File: config.mk
export PLATFORM = asap7
export DESIGN_NAME = sync_fifo_flat
export DESIGN_NICKNAME = d
export VERILOG_FILES = /design/src/rtl/sync_fifo_if.sv /design/src/rtl/sync_fifo.sv /design/src/flat_wrapper.sv
export SDC_FILE = /design/constraint.sdc
export NUM_CORES = 1
export LEC_CHECK = 0
export ABC_AREA = 1
export BUFFER_PORTS_ARGS = -buffer_cell BUFx2_ASAP7_75t_R
export CORE_UTILIZATION = 50
export CORNER = WC
export CTS_CLUSTER_DIAMETER = 50
export DETAILED_ROUTE_END_ITERATION = 16
export HOLD_SLACK_MARGIN = 15.0
export PLACE_DENSITY = 0.72
export REMOVE_ABC_BUFFERS = 1
export SYNTH_ARGS = -nofsm -noshare
export SYNTH_HDL_FRONTEND = slang
export SYNTH_SLANG_ARGS = --single-unit
export TNS_END_PERCENT = 5
File: constraint.sdc
# times in ps, capacitances in fF
create_clock -name clk -period 410 [get_ports clk]
set_input_delay 20.5 -clock clk [delete_from_list [all_inputs] [get_ports clk]]
set_output_delay 20.5 -clock clk [all_outputs]
set_load 2 [all_outputs]
File: src/rtl/sync_fifo_if.sv
// Handshake/data bundle between a FIFO and its producer/consumer.
interface sync_fifo_if #(
  parameter int unsigned DATA_WIDTH = 8,
  parameter int unsigned DEPTH      = 8
);
  localparam int unsigned CW = $clog2(DEPTH + 1);

  logic                  flush;
  logic                  wren;
  logic [DATA_WIDTH-1:0] i_data;
  logic                  rden;
  logic                  clr_err;
  logic [DATA_WIDTH-1:0] o_data;
  logic                  o_valid;
  logic [CW-1:0]         count;
  logic                  full;
  logic                  empty;
  logic                  almost_full;
  logic                  almost_empty;
  logic                  overflow;
  logic                  underflow;

  modport master (
    output flush, wren, i_data, rden, clr_err,
    input  o_data, o_valid, count, full, empty, almost_full, almost_empty,
           overflow, underflow
  );

  modport slave (
    input  flush, wren, i_data, rden, clr_err,
    output o_data, o_valid, count, full, empty, almost_full, almost_empty,
           overflow, underflow
  );
endinterface

File: src/rtl/sync_fifo.sv
// Single-clock FIFO, any depth, standard or first-word-fall-through read,
// occupancy count, threshold flags, sticky error flags and synchronous flush.
module sync_fifo #(
  parameter int unsigned DATA_WIDTH = 8,
  parameter int unsigned DEPTH      = 8,
  parameter int unsigned FWFT       = 0,
  parameter int unsigned AF_THRESH  = DEPTH - 1,
  parameter int unsigned AE_THRESH  = 1
) (
  input  logic        clk,
  input  logic        rst_n,
  sync_fifo_if.slave  bus
);
  localparam int unsigned CW = $clog2(DEPTH + 1);
  localparam int unsigned PW = (DEPTH > 1) ? $clog2(DEPTH) : 1;

  logic [DATA_WIDTH-1:0] mem_q [DEPTH];
  logic [PW-1:0]         wr_ptr_q, wr_ptr_d;
  logic [PW-1:0]         rd_ptr_q, rd_ptr_d;
  logic [CW-1:0]         count_q, count_d;
  logic                  ovf_q, ovf_d;
  logic                  unf_q, unf_d;

  logic full_c, empty_c, rd_acc_c, wr_acc_c;

  // Explicit wrap so non-power-of-two depths work.
  function automatic logic [PW-1:0] ptr_inc(input logic [PW-1:0] p);
    return (p == PW'(DEPTH - 1)) ? '0 : p + PW'(1);
  endfunction

  // Status decodes of the registered count; flush blocks any access.
  assign full_c   = (count_q == CW'(DEPTH));
  assign empty_c  = (count_q == '0);
  assign rd_acc_c = !bus.flush && bus.rden && !empty_c;
  assign wr_acc_c = !bus.flush && bus.wren && (!full_c || rd_acc_c);

  assign bus.count        = count_q;
  assign bus.full         = full_c;
  assign bus.empty        = empty_c;
  assign bus.almost_full  = (count_q >= CW'(AF_THRESH));
  assign bus.almost_empty = (count_q <= CW'(AE_THRESH));
  assign bus.overflow     = ovf_q;
  assign bus.underflow    = unf_q;

  // Pointer, occupancy and error-flag next state.
  always_comb begin
    wr_ptr_d = wr_ptr_q;
    rd_ptr_d = rd_ptr_q;
    count_d  = count_q;
    ovf_d    = ovf_q && !bus.clr_err;
    unf_d    = unf_q && !bus.clr_err;
    if (bus.flush) begin
      wr_ptr_d = '0;
      rd_ptr_d = '0;
      count_d  = '0;
    end else begin
      if (wr_acc_c) wr_ptr_d = ptr_inc(wr_ptr_q);
      if (rd_acc_c) rd_ptr_d = ptr_inc(rd_ptr_q);
      if (wr_acc_c && !rd_acc_c)      count_d = count_q + CW'(1);
      else if (rd_acc_c && !wr_acc_c) count_d = count_q - CW'(1);
      if (bus.wren && !wr_acc_c) ovf_d = 1'b1;
      if (bus.rden && empty_c)   unf_d = 1'b1;
    end
  end

  // Control state registers.
  always_ff @(posedge clk or negedge rst_n) begin
    if (!rst_n) begin
      wr_ptr_q <= '0;
      rd_ptr_q <= '0;
      count_q  <= '0;
      ovf_q    <= 1'b0;
      unf_q    <= 1'b0;
    end else begin
      wr_ptr_q <= wr_ptr_d;
      rd_ptr_q <= rd_ptr_d;
      count_q  <= count_d;
      ovf_q    <= ovf_d;
      unf_q    <= unf_d;
    end
  end

  // Storage array, intentionally not reset.
  always_ff @(posedge clk) begin
    if (wr_acc_c) mem_q[wr_ptr_q] <= bus.i_data;
  end

  if (FWFT == 0) begin : g_std
    logic [DATA_WIDTH-1:0] rdata_q, rdata_d;
    logic                  rvalid_q, rvalid_d;

    // Registered read: one-cycle valid pulse per accepted pop, data holds otherwise.
    always_comb begin
      rdata_d  = rdata_q;
      rvalid_d = 1'b0;
      if (rd_acc_c) begin
        rdata_d  = mem_q[rd_ptr_q];
        rvalid_d = 1'b1;
      end
    end

    // Read output registers.
    always_ff @(posedge clk or negedge rst_n) begin
      if (!rst_n) begin
        rdata_q  <= '0;
        rvalid_q <= 1'b0;
      end else begin
        rdata_q  <= rdata_d;
        rvalid_q <= rvalid_d;
      end
    end

    assign bus.o_data  = rdata_q;
    assign bus.o_valid = rvalid_q;
  end else begin : g_fwft
    assign bus.o_data  = mem_q[rd_ptr_q];
    assign bus.o_valid = !empty_c;
  end
endmodule

File: src/flat_wrapper.sv
// flat-port wrapper written by rule: the top's interface ports become plain ports
module sync_fifo_flat 
#(
  parameter int unsigned DATA_WIDTH = 8,
  parameter int unsigned DEPTH      = 8,
  parameter int unsigned FWFT       = 0,
  parameter int unsigned AF_THRESH  = DEPTH - 1,
  parameter int unsigned AE_THRESH  = 1
)
  (clk, rst_n, bus_flush, bus_wren, bus_i_data, bus_rden, bus_clr_err, bus_o_data, bus_o_valid, bus_count, bus_full, bus_empty, bus_almost_full, bus_almost_empty, bus_overflow, bus_underflow);
  sync_fifo_if #(.DATA_WIDTH(DATA_WIDTH), .DEPTH(DEPTH)) bus_i ();
  input  logic clk;
  input  logic rst_n;
  input wire logic [$bits(bus_i.flush)-1:0] bus_flush;
  input wire logic [$bits(bus_i.wren)-1:0] bus_wren;
  input wire logic [$bits(bus_i.i_data)-1:0] bus_i_data;
  input wire logic [$bits(bus_i.rden)-1:0] bus_rden;
  input wire logic [$bits(bus_i.clr_err)-1:0] bus_clr_err;
  output wire logic [$bits(bus_i.o_data)-1:0] bus_o_data;
  output wire logic [$bits(bus_i.o_valid)-1:0] bus_o_valid;
  output wire logic [$bits(bus_i.count)-1:0] bus_count;
  output wire logic [$bits(bus_i.full)-1:0] bus_full;
  output wire logic [$bits(bus_i.empty)-1:0] bus_empty;
  output wire logic [$bits(bus_i.almost_full)-1:0] bus_almost_full;
  output wire logic [$bits(bus_i.almost_empty)-1:0] bus_almost_empty;
  output wire logic [$bits(bus_i.overflow)-1:0] bus_overflow;
  output wire logic [$bits(bus_i.underflow)-1:0] bus_underflow;
  assign bus_i.flush = bus_flush;
  assign bus_i.wren = bus_wren;
  assign bus_i.i_data = bus_i_data;
  assign bus_i.rden = bus_rden;
  assign bus_i.clr_err = bus_clr_err;
  assign bus_o_data = bus_i.o_data;
  assign bus_o_valid = bus_i.o_valid;
  assign bus_count = bus_i.count;
  assign bus_full = bus_i.full;
  assign bus_empty = bus_i.empty;
  assign bus_almost_full = bus_i.almost_full;
  assign bus_almost_empty = bus_i.almost_empty;
  assign bus_overflow = bus_i.overflow;
  assign bus_underflow = bus_i.underflow;
  sync_fifo #(.DATA_WIDTH(DATA_WIDTH), .DEPTH(DEPTH), .FWFT(FWFT), .AF_THRESH(AF_THRESH), .AE_THRESH(AE_THRESH)) u_core (.clk(clk), .rst_n(rst_n), .bus(bus_i));
endmodule
==> run_summary.xml <==
<?xml version="1.0" encoding="UTF-8"?>
<metrics>
  <group name="route">
    <metric name="drt_first_iter_violations" unit="">91</metric>
    <metric name="totalWireLength" unit="µm">1410</metric>
    <metric name="dr_vias_cell" unit="">6.90</metric>
    <metric name="dr_total_vias" unit="">5037</metric>
    <metric name="detail_route.wl_per_cell" unit="µm">1.93</metric>
    <metric name="drcViolationCount" unit="">0</metric>
    <metric name="drt_pass1_iterations" unit="">3</metric>
    <metric name="ant_nets" unit="">0</metric>
  </group>
  <group name="outcome">
    <metric name="failed_checks" unit="">negative setup slack</metric>
    <metric name="outcome" unit="">finished, violations left</metric>
  </group>
  <group name="final_layout">
    <metric name="finalNetCount" unit="">653</metric>
    <metric name="layout-area-overhead-vs-synth" unit="%">18.3</metric>
    <metric name="most_common_cell_after_layout_fill_and_taps_aside" unit="">AO21x1_ASAP7_75t_R</metric>
    <metric name="antenna_cells" unit="">0</metric>
    <metric name="multiInputGateArea" unit="µm²">36.7</metric>
    <metric name="finalCoreUtilization" unit="%">60.0</metric>
    <metric name="layout.area.seq" unit="µm²">26.6</metric>
    <metric name="stdcell_area" unit="µm²">81.3</metric>
    <metric name="final_cell_mix" unit="">AO21x1_ASAP7_75t_R (130), BUFx2_ASAP7_75t_R (87), NAND2x1_ASAP7_75t_R (77), DFFHQNx1_ASAP7_75t_R (64), NAND3x1_ASAP7_75t_R (43)</metric>
    <metric name="fraction_of_final_layout_cells_with_drive_strength_greater_than_1" unit="%">26.6</metric>
    <metric name="layout.filler_cells" unit="">699</metric>
  </group>
  <group name="timing">
    <metric name="rsz0062_at_grt" unit="">yes</metric>
    <metric name="worst_slew_pin_slew" unit="ps">164</metric>
    <metric name="final_max_slew_violation_count" unit="">0</metric>
    <metric name="whs" unit="ps">15.7</metric>
    <metric name="timing.final.ws_setup" unit="ps">-0.946</metric>
    <metric name="slew_headroom" unit="%">48.9</metric>
    <metric name="final.setup_skew" unit="ps">7.55</metric>
    <metric name="finalSetupViolCount" unit="">3</metric>
    <metric name="finalHoldViolations" unit="">0</metric>
    <metric name="maxClockFrequency" unit="MHz">2430</metric>
    <metric name="timing.final.crit_period" unit="ps">411</metric>
    <metric name="share_of_the_clock_period_used_by_the_worst_path" unit="%">100</metric>
  </group>
  <group name="cts">
    <metric name="clock_tree.root_cell" unit="">BUFx4_ASAP7_75t_R</metric>
    <metric name="cts_num_sinks" unit="">85</metric>
    <metric name="tritoncts" unit="">built</metric>
    <metric name="cts-root-to-sink-buffers" unit="">2</metric>
    <metric name="clkSlewWorstSetupHoldPaths" unit="ps">44</metric>
    <metric name="cts-htree-levels" unit="">3</metric>
    <metric name="numCtsBuffers" unit="">9</metric>
    <metric name="worst_skew_pair.late_latency" unit="ps">97</metric>
  </group>
  <group name="yosys">
    <metric name="synth_largest_area_cell" unit="">DFFHQNx1_ASAP7_75t_R</metric>
    <metric name="post_synth_instance_area" unit="µm²">68.7</metric>
    <metric name="synth-seq-cells" unit="">85</metric>
    <metric name="yosys.cell_types.count" unit="">25</metric>
    <metric name="leading_post_synthesis_cells_by_cell_area" unit="">DFFHQNx1_ASAP7_75t_R (27%), AO21x1_ASAP7_75t_R (17%), DFFASRHQNx1_ASAP7_75t_R (12%)</metric>
    <metric name="synth_warn" unit="">1</metric>
    <metric name="synth.top_cell.area_share" unit="%">27.2</metric>
    <metric name="yosysSeqAreaShare" unit="%">38.8</metric>
    <metric name="synthesis.instances" unit="">539</metric>
    <metric name="synth.avg_cell_area" unit="µm²">0.127</metric>
  </group>
  <group name="place">
    <metric name="hpwlAfterDp" unit="µm">847</metric>
    <metric name="gp_congestion" unit="">0.544</metric>
    <metric name="pre_cts_slack" unit="ps">-12.1</metric>
    <metric name="io_buffers" unit="">32</metric>
    <metric name="placed_area" unit="µm²">73.7</metric>
  </group>
  <group name="pwr">
    <metric name="power.switching" unit="µW">258</metric>
    <metric name="vdd_ir_drop_max" unit="V">0.00376</metric>
    <metric name="power_report.internal_total" unit="µW">493</metric>
    <metric name="p_clk_share" unit="%">18.9</metric>
    <metric name="design_power_total" unit="µW">752</metric>
    <metric name="powerDensity" unit="nW/µm²">9250</metric>
    <metric name="power.sequential.fraction" unit="%">38.6</metric>
    <metric name="power_leakage" unit="µW">0.946</metric>
    <metric name="combinationalPowerShare" unit="%">42.5</metric>
    <metric name="netSwitchingFraction" unit="%">34.3</metric>
  </group>
  <group name="floorplan">
    <metric name="placementRows" unit="">43</metric>
    <metric name="die_area" unit="µm²">188</metric>
    <metric name="io_pins" unit="">33</metric>
    <metric name="die_width" unit="µm">13.7</metric>
    <metric name="floorplan.core_area" unit="µm²">135</metric>
    <metric name="floorplan.initialDensity" unit="%">50.7</metric>
    <metric name="die_height" unit="µm">13.7</metric>
  </group>
  <group name="hold_path">
    <metric name="timing.hold.worst.class" unit="">in -&gt; async</metric>
  </group>
  <group name="setup_path">
    <metric name="cpPeakStageDelay" unit="ps">102</metric>
    <metric name="crit_chain" unit="">BUFx3 &gt; NOR2x2 &gt; NAND2x2 &gt; OAI21x1 &gt; BUFx6f &gt; NOR2x2 &gt; BUFx12f &gt; AO21x1 &gt; NAND2x1</metric>
    <metric name="critical_path.startpoint_type" unit="">flip-flop</metric>
    <metric name="crit_arrival" unit="ps">485</metric>
    <metric name="largest_delay_share_family_worst_path" unit="">buffers and inverters</metric>
    <metric name="worstPathMaxFanout" unit="">19</metric>
    <metric name="critical-path-top-cell-by-count" unit="">NOR2x2_ASAP7_75t_R</metric>
    <metric name="worst_setup_path_class" unit="">reg -&gt; reg</metric>
    <metric name="cp_required" unit="ps">484</metric>
    <metric name="cp_num_buf_inv" unit="">3</metric>
    <metric name="critPathCaptureType" unit="">flip-flop</metric>
    <metric name="critical-path-slowest-cell" unit="">DFFASRHQNx1_ASAP7_75t_R</metric>
  </group>
  <group name="grt">
    <metric name="vias_in_the_first_global_route" unit="">4531</metric>
    <metric name="grt.overflow.total" unit="">0</metric>
    <metric name="pin_count_of_the_biggest_net_entering_global_routing" unit="">36</metric>
    <metric name="grt_pass1_wl" unit="µm">2170</metric>
    <metric name="track_usage" unit="%">8.91</metric>
  </group>
  <group name="job">
    <metric name="maxCapViolations" unit="">0</metric>
  </group>
</metrics>
-- power by group through the flow --
stage	Combinational [µW]	Clock, µW	Sequential, µW
4_1_cts	303	143	290
6_report	320	142	290
3_3_place_gp	290	0	299
5_1_grt	337	149	292
2_1_floorplan	222	0	303
3_5_place_dp	292	0	300
-- final cells by class --
cell class,count,share of cell area (%)
clock buffer,13,2.31
tap,86,3.09
sequential,85,32.8
timing repair buffer,116,12.8
multi-input combinational,364,45.2
inverter,42,2.42
tie,21,1.13
clock inverter,3,0.305
-- metrics by stage --
stage / setup TNS (ps) / std cells
2_1_floorplan: -16333 / 512
3_3_place_gp: -59.1 / 662
3_5_place_dp: -179 / 662
4_1_cts: 0 / 716
5_1_grt: -235 / 730
6_report: -1.83 / 730
-- repair_timing --
| action | CTS | global route |
|---|---|---|
| pin swaps | 0 | 5 |
| gates resized for setup | 1 | 32 |
| hold buffers | 36 | 1 |
| cloned | 0 | 5 |
| setup endpoints to repair | 49 | 64 |
| endpoints found under the hold margin | 92 | 1 |
| setup buffers | 2 | 8 |
-- Yosys cell counts --
cell type,number
AO32x1_ASAP7_75t_R,2
NAND2x1_ASAP7_75t_R,79
OR4x1_ASAP7_75t_R,1
AND2x2_ASAP7_75t_R,12
BUFx4f_ASAP7_75t_R,2
INVx4_ASAP7_75t_R,2
BUFx6f_ASAP7_75t_R,1
DFFHQNx1_ASAP7_75t_R,64
NAND3x1_ASAP7_75t_R,43
AO21x1_ASAP7_75t_R,130
XOR2x2_ASAP7_75t_R,3
DFFASRHQNx1_ASAP7_75t_R,21
OR3x1_ASAP7_75t_R,25
OA21x2_ASAP7_75t_R,10
OAI21x1_ASAP7_75t_R,21
NAND2x2_ASAP7_75t_R,2
BUFx3_ASAP7_75t_R,7
BUFx2_ASAP7_75t_R,37
INVx1_ASAP7_75t_R,38
AOI21x1_ASAP7_75t_R,6
NOR2x2_ASAP7_75t_R,1
INVx2_ASAP7_75t_R,2
AND3x1_ASAP7_75t_R,13
NOR2x1_ASAP7_75t_R,16
TIEHIx1_ASAP7_75t_R,1
-- final timing paths --
| check | cells past startpoint | from | endpoint | slack, ps |
|---|---|---|---|---|
| max in group asynchronous | 4 | rst_n | u_core.bus.o_data[0] | 348 |
| hold reg to reg | 2 | u_core.mem_q[0][3] | u_core.mem_q[0][3] | 90 |
| setup reg to reg | 9 | u_core.bus.count[3] | u_core.mem_q[6][7] | -0.9 |
| hold / removal | 4 | rst_n | u_core.bus.o_data[6] | 16 |
| setup / recovery | 9 | u_core.bus.count[3] | u_core.mem_q[6][7] | -0.9 |
| min in group clk | 5 | bus_flush | u_core.rd_ptr_q[1] | 24 |
-- tightest hold or removal path, stage by stage --
cell	delay, ps
BUFx2_ASAP7_75t_R	19
BUFx2_ASAP7_75t_R	23
BUFx2_ASAP7_75t_R	25
BUFx2_ASAP7_75t_R	83
-- state kept, by name, summed over array words and instances, names as in the netlist --
name and flops:
u_core.bus.count 4, u_core.wr_ptr_q 3, u_core.rd_ptr_q 3, u_core.bus.underflow 1
u_core.bus.o_data 8, u_core.bus.overflow 1, u_core.mem_q 64, u_core.bus.o_valid 1
-- cell families after synthesis --
family | share of synthesized area, %
AOI/OAI and AO/OA | 23.0
xor gates and xnor gates | 0.700
buffers and inverters | 8.21
DFF | 38.8
other | 0.0637
and+or+nand+nor | 29.3
-- layer usage --
layer	vias to the layer above	routed length [µm]	track usage, %	part of all wire (%)
M7	-	0	0	0
M6	0	0	0	0
M5	0	32	2.87	2.3
M4	33	134	1.71	9.5
M3	309	705	18.1	50
M2	2730	534	20.7	38
M1	1965	-	-	-
(Power assumes the default switching activity.)
